### config.mk
export PLATFORM = asap7
export DESIGN_NAME = psram_byte_bridge
export DESIGN_NICKNAME = d
export VERILOG_FILES = /design/src/rtl/psram_byte_bridge.sv
export SDC_FILE = /design/constraint.sdc
export NUM_CORES = 1
export LEC_CHECK = 0
export BUFFER_PORTS_ARGS = -buffer_cell BUFx2_ASAP7_75t_R
export CORE_UTILIZATION = 55
export CORNER = BC
export CTS_CLUSTER_DIAMETER = 8
export DETAILED_ROUTE_END_ITERATION = 10
export GPL_ROUTABILITY_DRIVEN = 0
export PLACE_DENSITY_LB_ADDON = 0.15
export SLEW_MARGIN = 25
export SYNTH_ARGS = -nofsm -noshare
export SYNTH_HDL_FRONTEND = slang
export SYNTH_SLANG_ARGS = --single-unit
### constraint.sdc
# times in ps, capacitances in fF
create_clock -name clk -period 250 [get_ports clk]
set_input_delay 37.5 -clock clk [delete_from_list [all_inputs] [get_ports clk]]
set_output_delay 37.5 -clock clk [all_outputs]
set_load 2 [all_outputs]
### src/rtl/psram_byte_bridge.sv
`default_nettype none
// ============================================================================
// Module   : psram_byte_bridge
// Brief    : Byte-wide host bus to 128-bit PSRAM burst command bridge, with a
//            one-line read buffer for repeated accesses to the same beat.
// Revision : 1.0 - initial release
// ============================================================================
module psram_byte_bridge #(
    parameter int ADDR_WIDTH  = 21,
    parameter int HOST_AW     = 23,
    parameter int BURST_BEATS = 4,
    parameter int CMD_GAP     = 14,
    parameter int RD_TIMEOUT  = 255
) (
    input  logic                  clk,
    input  logic                  rst,
    input  logic                  init_calib,
    input  logic                  host_req,
    input  logic                  host_we,
    input  logic [HOST_AW-1:0]    host_addr,
    input  logic [7:0]            host_wdata,
    output logic                  host_ready,
    output logic                  host_rvalid,
    output logic [7:0]            host_rdata,
    output logic                  cmd,
    output logic                  cmd_en,
    output logic [ADDR_WIDTH-1:0] addr,
    output logic [127:0]          wr_data,
    output logic [15:0]           data_mask,
    input  logic [127:0]          rd_data,
    input  logic                  rd_data_valid,
    output logic                  error
);

    localparam int c_TAG_W  = HOST_AW - 4;
    localparam int c_GAP_W  = $clog2(CMD_GAP + 1);
    localparam int c_TO_W   = $clog2(RD_TIMEOUT + 1);
    localparam int c_BEAT_W = $clog2(BURST_BEATS + 1);

    localparam logic [c_GAP_W-1:0]  c_GAP_LOAD  = c_GAP_W'(CMD_GAP - 1);
    localparam logic [c_TO_W-1:0]   c_TO_MAX    = c_TO_W'(RD_TIMEOUT);
    localparam logic [c_BEAT_W-1:0] c_BEATS_REM = c_BEAT_W'(BURST_BEATS - 1);

    typedef enum logic [2:0] {
        S_IDLE     = 3'd0,
        S_WR_CMD   = 3'd1,
        S_WR_BEAT  = 3'd2,
        S_RD_CMD   = 3'd3,
        S_RD_WAIT  = 3'd4,
        S_RD_DRAIN = 3'd5
    } state_t;

    state_t                r_state;
    logic [c_GAP_W-1:0]    r_gap;
    logic [c_TO_W-1:0]     r_to;
    logic [c_BEAT_W-1:0]   r_beat;
    logic [3:0]            r_lane;
    logic [c_TAG_W-1:0]    r_tag;
    logic [127:0]          r_buf;
    logic [c_TAG_W-1:0]    r_buf_tag;
    logic                  r_buf_valid;
    logic                  r_rvalid;
    logic [7:0]            r_rdata;
    logic                  r_cmd;
    logic                  r_cmd_en;
    logic [ADDR_WIDTH-1:0] r_addr;
    logic [127:0]          r_wr_data;
    logic [15:0]           r_data_mask;
    logic                  r_error;

    logic [c_TAG_W-1:0]    w_tag;
    logic [3:0]            w_lane;
    logic                  w_accept;
    logic                  w_buf_hit;

    assign w_tag     = host_addr[HOST_AW-1:4];
    assign w_lane    = host_addr[3:0];
    assign w_buf_hit = r_buf_valid && (r_buf_tag == w_tag);
    // A pending read response (hit or timeout) blocks acceptance for that cycle.
    assign host_ready = (r_state == S_IDLE) && init_calib && (r_gap == '0) && !r_rvalid;
    assign w_accept   = host_req && host_ready;

    assign host_rvalid = r_rvalid;
    assign host_rdata  = r_rdata;
    assign cmd         = r_cmd;
    assign cmd_en      = r_cmd_en;
    assign addr        = r_addr;
    assign wr_data     = r_wr_data;
    assign data_mask   = r_data_mask;
    assign error       = r_error;

    always_ff @(posedge clk) begin
        if (rst) begin
            r_state     <= S_IDLE;
            r_gap       <= '0;
            r_to        <= '0;
            r_beat      <= '0;
            r_lane      <= '0;
            r_tag       <= '0;
            r_buf       <= '0;
            r_buf_tag   <= '0;
            r_buf_valid <= 1'b0;
            r_rvalid    <= 1'b0;
            r_rdata     <= '0;
            r_cmd       <= 1'b0;
            r_cmd_en    <= 1'b0;
            r_addr      <= '0;
            r_wr_data   <= '0;
            r_data_mask <= '0;
            r_error     <= 1'b0;
        end else begin
            r_rvalid <= 1'b0;
            if (r_gap != '0) begin
                r_gap <= r_gap - 1'b1;
            end

            case (r_state)
                S_IDLE: begin
                    if (w_accept) begin
                        r_lane <= w_lane;
                        r_tag  <= w_tag;
                        if (host_we) begin
                            r_state     <= S_WR_CMD;
                            r_cmd_en    <= 1'b1;
                            r_cmd       <= 1'b1;
                            r_addr      <= {w_tag, 2'b00};
                            r_wr_data   <= {16{host_wdata}};
                            r_data_mask <= ~(16'd1 << w_lane);
                            r_gap       <= c_GAP_LOAD;
                            if (w_buf_hit) begin
                                r_buf[{w_lane, 3'b000} +: 8] <= host_wdata;
                            end
                        end else if (w_buf_hit) begin
                            r_rvalid <= 1'b1;
                            r_rdata  <= r_buf[{w_lane, 3'b000} +: 8];
                        end else begin
                            r_state  <= S_RD_CMD;
                            r_cmd_en <= 1'b1;
                            r_cmd    <= 1'b0;
                            r_addr   <= {w_tag, 2'b00};
                            r_gap    <= c_GAP_LOAD;
                        end
                    end
                end

                S_WR_CMD: begin
                    r_cmd_en    <= 1'b0;
                    r_data_mask <= 16'hFFFF;
                    r_beat      <= c_BEATS_REM;
                    if (BURST_BEATS == 1) begin
                        r_state     <= S_IDLE;
                        r_cmd       <= 1'b0;
                        r_wr_data   <= '0;
                        r_data_mask <= '0;
                    end else begin
                        r_state <= S_WR_BEAT;
                    end
                end

                S_WR_BEAT: begin
                    if (r_beat <= c_BEAT_W'(1)) begin
                        r_state     <= S_IDLE;
                        r_cmd       <= 1'b0;
                        r_wr_data   <= '0;
                        r_data_mask <= '0;
                    end else begin
                        r_beat <= r_beat - 1'b1;
                    end
                end

                S_RD_CMD: begin
                    r_cmd_en <= 1'b0;
                    r_to     <= c_TO_W'(1);
                    r_state  <= S_RD_WAIT;
                end

                S_RD_WAIT: begin
                    if (rd_data_valid) begin
                        r_buf       <= rd_data;
                        r_buf_tag   <= r_tag;
                        r_buf_valid <= 1'b1;
                        r_rvalid    <= 1'b1;
                        r_rdata     <= rd_data[{r_lane, 3'b000} +: 8];
                        r_beat      <= c_BEATS_REM;
                        r_state     <= (BURST_BEATS == 1) ? S_IDLE : S_RD_DRAIN;
                    end else if (r_to >= c_TO_MAX) begin
                        r_error     <= 1'b1;
                        r_rvalid    <= 1'b1;
                        r_rdata     <= 8'hFF;
                        r_buf_valid <= 1'b0;
                        r_state     <= S_IDLE;
                    end else begin
                        r_to <= r_to + 1'b1;
                    end
                end

                // Remaining beats of the burst carry nothing the host asked for.
                S_RD_DRAIN: begin
                    if (rd_data_valid) begin
                        if (r_beat <= c_BEAT_W'(1)) begin
                            r_state <= S_IDLE;
                        end else begin
                            r_beat <= r_beat - 1'b1;
                        end
                    end
                end

                default: r_state <= S_IDLE;
            endcase
        end
    end

endmodule
`default_nettype wire

==> results.py, run 1 <==
metrics = {
    "run_status": {
        "status": "finished clean",
    },
    "timing": {
        "maxSlewViolCount": 0,
        "relSlewSlack_pct": 41.8,
        "tightest_slew_ps": 186,
        "fmax_mhz": 4020,
        "skew_ps": 5.90,
        "fin_crit_sh_pct": 99.5,
        "setup_viol": 0,
        "hold_violations": 0,
        "setup_tns_ps": 0,
        "min_period_ps": 249,
        "fin_ws_ps": 1.24,
    },
    "clock_tree": {
        "cts-buffers-inserted": 30,
        "cts_tree": "done",
        "cts.path.max_buffers": 3,
        "clkLatencyLatePin_ps": 78,
        "clk_pin_slew_ps": 12,
        "root_buffer": "BUFx4",
        "clock-sinks": 244,
        "htree_levels": 1,
    },
    "yosys": {
        "synth_ff_type": "DFFHQNx1",
        "synth-seq-cells": 244,
        "syn_area_um2": 231,
        "async_flop_share_pct": 0,
        "ys_seq_area_share_pct": 30.8,
        "avgSynthCellArea_um2": 0.127,
        "ys_warn_count": 1,
        "ys_types": 45,
        "syn_inst": 1823,
    },
    "detailed_routing": {
        "drtPass1Iterations": 6,
        "drc": 0,
        "routed_wl_um": 7130,
        "routedWlPerCell_um": 2.99,
        "dr_total_vias": 20325,
        "first_iter_violations": 575,
        "wl_m2_um": 2320,
        "wl_m3_um": 3520,
        "dr_wl_m4_um": 991,
        "ant_nets": 0,
        "routed_via_density": 8.51,
    },
    "final_layout": {
        "nFillCells": 2189,
        "seqCellArea_um2": 71.2,
        "layout-drive-gt1-share_pct": 46.9,
        "nets": 2387,
        "area_growth_pct": 17.8,
        "multiInputGateArea_um2": 130,
        "antenna_cells": 0,
        "fin_cells": 2389,
    },
    "global_route": {
        "grt_busiest_layer": "M2",
        "use_m3_pct": 34.3,
        "grt_pass1_vias": 18222,
        "grt_use_total_pct": 16.3,
        "use_m4_pct": 5.08,
        "grt_overflow_total": 0,
        "grt_max_degree": 80,
        "use_m2_pct": 35.7,
        "grt_pass1_wl_um": 10400,
    },
    "worst_setup_path": {
        "path_max_fanout": 21,
        "path_cells": "AND4x1 -> AND3x4 -> NAND2x2 -> AO21x1 -> BUFx6f -> AO221x1 -> AOI221x1",
        "setup.worst_path.start_class": "flop",
        "r2r_start": "r_gap[0]",
        "critPathKind": "reg -> reg",
        "crit_path_top_delay_cell": "AO221x1",
        "critPathRequiredTime_ps": 311,
        "critPathCaptureType": "flop",
        "setup.worst_path.start": "r_gap[0]",
        "max_stage_delay_ps": 48,
        "crit_arrival_ps": 310,
    },
    "floorplan": {
        "core_area_um2": 413,
        "row_count": 75,
        "die_h_um": 22.5,
        "dieArea_um2": 505,
        "fp.dieW_um": 22.5,
        "num_io_pins": 343,
        "initial_utilization_pct": 55.8,
    },
    "pwr": {
        "max-vdd-ir-drop_mv": 6.05,
        "p_leak_uw": 0.173,
        "power_density_nw_per_um2": 19800,
    },
    "worst_hold_path": {
        "hold_path.class": "in -> reg",
        "min-delay-start": "rd_data[125]",
    },
    "placed_design": {
        "pre_cts_ws_ps": 4.67,
        "dp.cells": 2114,
        "dpl.hpwl_um": 5100,
        "port_buffers": 340,
    },
    "flow_run": {
        "drv_cap": 0,
    },
}
[layout make-up]
| type | instances | area share [%] |
|---|---|---|
| clock buffers | 49 | 2.96 |
| multi-input cells | 1134 | 47.9 |
| flip-flops and latches | 244 | 26.2 |
| well taps | 150 | 1.61 |
| repair buffers | 660 | 18.9 |
| tie cells | 2 | 0.0322 |
| inverters | 150 | 2.42 |
[path summary, 6_finish.rpt]
kind	end	slack (ps)	depth (start not counted)
min reg2reg	data_mask[9]	41	1
max	r_buf[97]	1	7
min	r_buf[125]	2	5
max reg2reg	r_buf[97]	1	7
[cell usage in the layout (no fill, tap or decap), types with 3 or more instances in the layout]
cell,instances
BUFx4,3
AO21x1,99
AO32x1,40
NOR2x1,48
AND5x1,24
AOI221x1,99
BUFx8,28
BUFx2,570
OA21x2,59
AOI211x1,18
OA222x2,11
XNOR2x2,10
DFFHQNx1,243
AO221x1,35
OR3x1,119
AO221x2,5
NAND3x1,17
BUFx6f,30
OR2x2,46
AND2x2,66
BUFx3,66
BUFx4f,7
XOR2x1,10
AND4x1,6
BUFx12,3
INVx1,148
OA211x2,123
AOI21x1,28
OAI21x1,92
OR4x1,28
NAND2x1,105
AND3x1,24
[kinds of logic (layout without fill, tap and decap cells)]
kind of cell | after synthesis | after routing | synth area share, %
buffers and inverters | 444 | 859 | 12.7
AOI/OAI and AO/OA | 616 | 616 | 34.7
and+or+nand+nor | 496 | 496 | 20.2
xor gates and xnor gates | 22 | 22 | 1.59
DFF | 244 | 244 | 30.8
other | 1 | 2 | 0.0190
[synthesized netlist by cell type, drive strengths merged (2+ instances only)]
cell type    n  area share (%)
AND2        67             2.6
AND3        25             1.0
AND4         7            0.32
AND5        25             1.3
AO21        99             3.8
AO22         2            0.11
AO221       40             2.5
AO32        40             2.0
AOI21       28             1.4
AOI211      18             1.4
AOI221      99             8.8
BUF        294             9.9
DFFHQN     244              31
INV        150             2.8
NAND2      107             4.1
NAND3       17             1.2
NOR2        49             1.9
NOR3         2            0.14
OA21        59             2.6
OA211      123             6.2
OA222       11            0.83
OAI21       92             4.7
OR2         47             1.8
OR3        121             4.6
OR4         28             1.2
XNOR2       10            0.70
XOR2        12            0.90
[power by group]
group | total, uW | switching, uW | internal (uW)
clock | 1380 | 559 | 820
combinational | 2140 | 1180 | 962
sequential | 1870 | 111 | 1750
[critical path: cells and delay by family (launching register included)]
kind,cells,cell delay [ps]
AOI/OAI and AO/OA,3,83
and+or+nand+nor,3,72
DFF,1,48
buffers and inverters,1,18
[timing repair]
| item | in CTS | in global routing |
|---|---|---|
| endpoints found under the setup margin | 0 | 54 |
| hold buffers | 221 | 4 |
| gates resized for setup | 0 | 8 |
| setup buffers | 0 | 1 |
| hold endpoints to repair | 139 | 4 |
[per-stage QoR]
step / instance area, um2 / hold slack (ps) / power, uW / utilization [%]
6_report: 272 / 2.41 / 5390 / 65.8
3_5_place_dp: 247 / 36.6 / 3940 / 59.8
3_3_place_gp: 247 / 36.5 / 3930 / 59.8
2_1_floorplan: 231 / 35.3 / 3520 / -
4_1_cts: 271 / 0.231 / 5350 / 65.6
5_1_grt: 272 / 0.0406 / 5500 / 65.8
[sequential cells by signal, indices dropped and copies added, names as in the netlist, 3 cells and up]
register    cells
addr           19
r_tag          19
r_beat          3
data_mask      16
r_gap           4
r_to            8
r_buf_tag      19
r_lane          4
host_rdata      8
r_buf         128
wr_data         8
r_state         3
[routing by layer]
layer  share of wire (%)  vias to the layer above
M7                     0                        -
M6                     0                        0
M5                   4.2                        0
M4                    14                      306
M3                    49                     1835
M2                    33                    10888
M1                     -                     7296
Power figures use the tool's default switching activity.
==> run 2, diff against run 1 <==
Settings changed: BUFFER_PORTS_ARGS -buffer_cell BUFx2_ASAP7_75t_R to -buffer_cell BUFx4_ASAP7_75t_R.
==> run 2 against run 1 <==
Against the previous run:
- clock power is 14% lower
- worst setup slack better by 5.1 ps
- sequential share of layout area down 0.89 points
- global-route usage increased by 0.15 points
- flip-flop and latch count did not move
- wire length grew 0.28%
- die area unchanged
- count of clock-buffer cells in the layout down 1
- clock skew increased by 0.23 ps
- worst hold slack gained 0.51 ps
- total power down 0.97%
- critical path type unchanged
==> results.py, run 2 (synthesized netlist as in run 1, its figures left out) <==
metrics = {
    "final_layout": {
        "stdcell_area_um2": 281,
        "final_common_cell": "BUFx4",
        "fin_cells": 2395,
        "largest_register": "r_buf",
        "largest_reg_flops": 128,
        "nFillCells": 2092,
        "area_growth_pct": 22.0,
        "layout-drive-gt1-share_pct": 46.8,
        "final_cell_mix": "BUFx4 (343), DFFHQNx1 (243), BUFx2 (232)",
        "multiInputGateArea_um2": 130,
        "nets": 2392,
        "antenna_cells": 0,
        "seqCellArea_um2": 71.2,
    },
    "floorplan": {
        "initial_utilization_pct": 55.8,
        "die_h_um": 22.5,
        "fp.dieW_um": 22.5,
        "row_count": 75,
        "dieArea_um2": 505,
        "num_io_pins": 343,
        "core_area_um2": 413,
    },
    "pwr": {
        "pwr-share-seq_pct": 34.9,
        "swShare_pct": 34.4,
        "p_leak_uw": 0.184,
        "power_density_nw_per_um2": 19000,
        "p_int_uw": 3500,
        "p_comb_share_pct": 42.8,
        "switchingPower_uw": 1830,
        "p_clk_share_pct": 22.4,
        "max-vdd-ir-drop_mv": 6.01,
    },
    "worst_setup_path": {
        "critPathCaptureType": "flop",
        "critPathRequiredTime_ps": 313,
        "crit_path_top_delay_cell": "OR3x1",
        "path_cells": "XNOR2x2 -> OR4x1 -> NOR2x1 -> AOI21x1 -> OR3x1 -> AOI221x1",
        "crit_arrival_ps": 307,
        "max_stage_delay_ps": 50,
        "path_max_fanout": 11,
        "cpLargestDelayFamily": "simple AND/OR/NAND/NOR gates",
        "critPathKind": "reg -> reg",
        "cp_num_buf_inv": 0,
        "setup.worst_path.start_class": "flop",
    },
    "detailed_routing": {
        "dr_total_vias": 20465,
        "wl_m3_um": 3420,
        "routed_wl_um": 7150,
        "routed_via_density": 8.54,
        "dr_wl_m4_um": 1080,
        "routedWlPerCell_um": 2.99,
        "drtPass1Iterations": 4,
        "ant_nets": 0,
        "wl_m2_um": 2300,
        "drc": 0,
        "first_iter_violations": 539,
    },
    "global_route": {
        "grt_use_total_pct": 16.4,
        "grt_max_degree": 65,
        "grt_overflow_total": 0,
        "grt_pass1_wl_um": 10500,
        "grt_pass1_vias": 18267,
    },
    "run_status": {
        "status": "finished clean",
    },
    "clock_tree": {
        "cts.path.max_buffers": 3,
        "clk_pin_slew_ps": 14,
        "clkLatencyLatePin_ps": 78,
        "htree_levels": 1,
        "root_buffer": "BUFx4",
        "cts_tree": "done",
        "cts-buffers-inserted": 29,
        "clock-sinks": 244,
    },
    "timing": {
        "setup_viol": 0,
        "fin_crit_sh_pct": 97.4,
        "skew_ps": 6.14,
        "tightest_slew_ps": 188,
        "maxSlewViolCount": 0,
        "relSlewSlack_pct": 41.2,
        "fmax_mhz": 4100,
        "setup_tns_ps": 0,
        "rsz0062_at_grt": "no",
        "hold_violations": 0,
        "min_period_ps": 244,
    },
    "worst_hold_path": {
        "hold_path.class": "in -> reg",
    },
    "placed_design": {
        "dpl.hpwl_um": 5150,
        "dp.cells": 2117,
        "placed_area_um2": 258,
        "port_buffers": 340,
    },
    "flow_run": {
        "drv_cap": 0,
    },
}
==> run 2: power by group through the flow <==
| stage | sequential, uW | clock, uW | combinational, uW |
|---|---|---|---|
| floorplan | 1890 | 0 | 1630 |
| global placement | 1910 | 0 | 2160 |
| detailed placement | 1910 | 0 | 2170 |
| CTS | 1860 | 1190 | 2250 |
| global route | 1870 | 1240 | 2350 |
| finish | 1860 | 1190 | 2280 |
==> run 2: cell type report <==
class                   instances  area share [%]
multi-input cells            1134            46.3
flip-flops and latches        244            25.3
repair buffers                666            22.1
clock buffers                  48            2.39
inverters                     150            2.34
well taps                     150            1.55
tie cells                       2          0.0311
clock inverters                 1          0.0259
==> run 2: worst register-to-register path, stage delays in order, from the launching register on <==
cell	delay [ps]
DFFHQNx1	43
XNOR2x2	28
OR4x1	31
NOR2x1	22
AOI21x1	35
OR3x1	52
AOI221x1	18
==> run 2: per-layer routing <==
| metal | vias up | GRT usage, % | share of wire, % |
|---|---|---|---|
| M6 | 2 | 0.0123 | 0.042 |
| M7 | - | 0.133 | 0.084 |
| M1 | 7306 | - | - |
| M2 | 10850 | 35.9 | 32 |
| M3 | 1961 | 33.7 | 48 |
| M4 | 340 | 5.90 | 15 |
| M5 | 6 | 4.37 | 4.7 |
==> run 2: repair_timing <==
action,CTS,global route
hold buffers,224,0
setup buffers,0,5
setup endpoints to repair,0,21
hold endpoints to repair,146,0
resized for setup,0,3
==> run 2: worst paths after layout <==
check / start / endpoint / slack (ps) / depth (start not counted)
setup / recovery: r_buf_tag[18] / r_buf[25] / 6 / 6
hold / removal: rd_data[75] / r_buf[75] / 3 / 5
setup reg to reg: r_buf_tag[18] / r_buf[25] / 6 / 6
hold reg to reg: r_buf[2] / r_buf[2] / 42 / 1
==> run 2: through the flow <==
step	power [uW]	utilization, %	setup WS, ps	hold slack (ps)
3_3_place_gp	4070	62.4	3.05	36.2
6_report	5330	68.1	6.39	2.92
2_1_floorplan	3520	-	21.7	35.3
3_5_place_dp	4080	62.4	1.13	36.5
4_1_cts	5310	68.0	3.55	0.298
5_1_grt	5460	68.1	0.925	0.0868
==> run 3, diff against run 2 <==
Settings changed: TNS_END_PERCENT set to 1.
Clock period 250 ps to 308 ps, I/O delays scaled along.
==> run 3 against run 2 <==
Against the previous run:
- worst setup slack better by 6.9 ps
- final area decreased by 4.7%
- combinational power is 24% lower
- clock power shrank 3%
- sequential share of layout area up 1.2 points
- sequential power fell by 18%
- maximum frequency decreased by 17%
- die area did not move
- global-route usage down 0.48 points
- non-clock buffer count is 175 lower
- register-to-register slack improved by 7 ps
- critical endpoint is now r_buf[62]
- cell count fell by 7.1%
==> results.py, run 3 (synthesized netlist as in run 1, its figures left out) <==
metrics = {
    "global_route": {
        "use_m4_pct": 6.09,
        "grt_use_total_pct": 15.9,
        "grt_overflow_total": 0,
        "grt_max_degree": 100,
        "use_m2_pct": 35.1,
        "use_m3_pct": 32.4,
        "grt_busiest_layer": "M2",
        "grt_pass1_vias": 17316,
        "grt_pass1_wl_um": 10200,
    },
    "timing": {
        "whs_ps": 3.79,
        "relSlewSlack_pct": 15.6,
        "fin_crit_sh_pct": 95.7,
        "maxSlewViolCount": 0,
        "hold_violations": 0,
        "rsz0062_at_grt": "no",
        "min_period_ps": 295,
        "setup_tns_ps": 0,
        "tightest_slew_ps": 270,
        "skew_ps": 4.95,
        "setup_viol": 0,
        "fmax_mhz": 3390,
    },
    "final_layout": {
        "layout-drive-gt1-share_pct": 42.2,
        "area_growth_pct": 16.2,
        "final_common_cell": "BUFx4",
        "largest_register": "r_buf",
        "nFillCells": 2109,
        "final_cell_mix": "BUFx4 (343), DFFHQNx1 (243), INVx1 (148)",
        "nets": 2217,
        "largest_reg_flops": 128,
        "antenna_cells": 0,
    },
    "pwr": {
        "p_comb_share_pct": 39.5,
        "power_density_nw_per_um2": 16400,
        "p_clk_share_pct": 26.0,
        "max-vdd-ir-drop_mv": 5.45,
        "p_int_uw": 2920,
        "swShare_pct": 33.7,
        "switchingPower_uw": 1480,
        "pwr-share-seq_pct": 34.5,
        "p_leak_uw": 0.172,
    },
    "detailed_routing": {
        "drtPass1Iterations": 4,
        "routedWlPerCell_um": 3.13,
        "first_iter_violations": 531,
        "routed_wl_um": 6960,
        "drc": 0,
        "dr_total_vias": 19361,
        "ant_nets": 0,
        "routed_via_density": 8.71,
    },
    "worst_setup_path": {
        "setup.worst_path.start_class": "flop",
        "crit_arrival_ps": 356,
        "critPathCaptureType": "flop",
        "critPathKind": "reg -> reg",
        "critPathRequiredTime_ps": 369,
        "r2r_slack_ps": 13,
        "path_max_fanout": 21,
    },
    "floorplan": {
        "fp.dieW_um": 22.5,
        "num_io_pins": 343,
        "die_h_um": 22.5,
        "core_area_um2": 413,
        "initial_utilization_pct": 55.8,
        "dieArea_um2": 505,
        "row_count": 75,
    },
    "clock_tree": {
        "clk_pin_slew_ps": 13,
        "cts-buffers-inserted": 29,
        "cts.path.max_buffers": 3,
        "clkLatencyLatePin_ps": 78,
        "holdBufCountCts": 102,
        "htree_levels": 1,
        "root_buffer": "BUFx4",
        "cts_tree": "done",
        "clock-sinks": 244,
        "postCtsResizedCells": 0,
        "cts_setup_buffers": 0,
    },
    "flow_run": {
        "drv_cap": 0,
    },
    "run_status": {
        "status": "finished clean",
    },
    "placed_design": {
        "port_buffers": 340,
        "dpl.hpwl_um": 5100,
    },
    "worst_hold_path": {
        "hold_path.class": "in -> reg",
    },
}
==> run 3: changes by cell type in the layout (fill, tap and decap cells not counted), moves of 2 or more <==
| cell | previous run | this run |
|---|---|---|
| AO221x1 | 38 | 40 |
| AO221x2 | 2 | 0 |
| BUFx12 | 0 | 7 |
| BUFx2 | 232 | 109 |
| BUFx3 | 69 | 33 |
| BUFx4f | 11 | 6 |
| BUFx6f | 32 | 16 |
==> run 3: worst max-delay path: stages (launching register included) <==
cell and delay [ps]:
DFFHQNx1 61, AND5x2 36, AND3x4 24, NAND2x2 8, AO21x1 62, AO221x1 60, AOI221x1 18
==> run 3: routing by layer <==
metal	vias up	wire, um
M7	-	2
M6	2	1
M5	4	305
M4	317	1060
M3	1794	3350
M2	10287	2240
M1	6957	-
==> run 3: through the flow <==
stage	utilization (%)	instance area, um2	worst slack (ps)	cells	total power [uW]
final	64.9	268	13.2	2224	4410
after global routing	64.9	268	9.20	2224	4510
after CTS	64.9	268	20.3	2224	4390
after detailed placement	61.0	252	23.8	2069	3250
after global placement	61.0	252	28.0	2069	3240
after floorplan	-	231	79.7	1824	2850
==> run 3: power groups by stage <==
stage	clock (uW)	sequential (uW)	combinational, uW
6_report	1150	1520	1740
2_1_floorplan	0	1530	1320
3_5_place_dp	0	1560	1690
4_1_cts	1140	1520	1730
5_1_grt	1180	1530	1800
3_3_place_gp	0	1560	1680
==> run 3: layout make-up <==
type	count	area [um2]	share of cell area [%]
multi-input combinational	1134	130	48.5
sequential	244	71.2	26.5
timing repair buffer	491	47.4	17.7
clock buffer	50	8.14	3.03
inverter	150	6.59	2.46
tap	150	4.37	1.63
clock inverter	3	0.262	0.0979
tie	2	0.0875	0.0326
==> run 3: worst paths after layout <==
kind	from	end	cells past startpoint
worst max register to register	r_state[1]	r_buf[62]	6
worst min-delay path	rd_data[53]	r_buf[53]	4
worst min register to register	data_mask[9]	data_mask[9]	1
worst max-delay path	r_state[1]	r_buf[62]	6
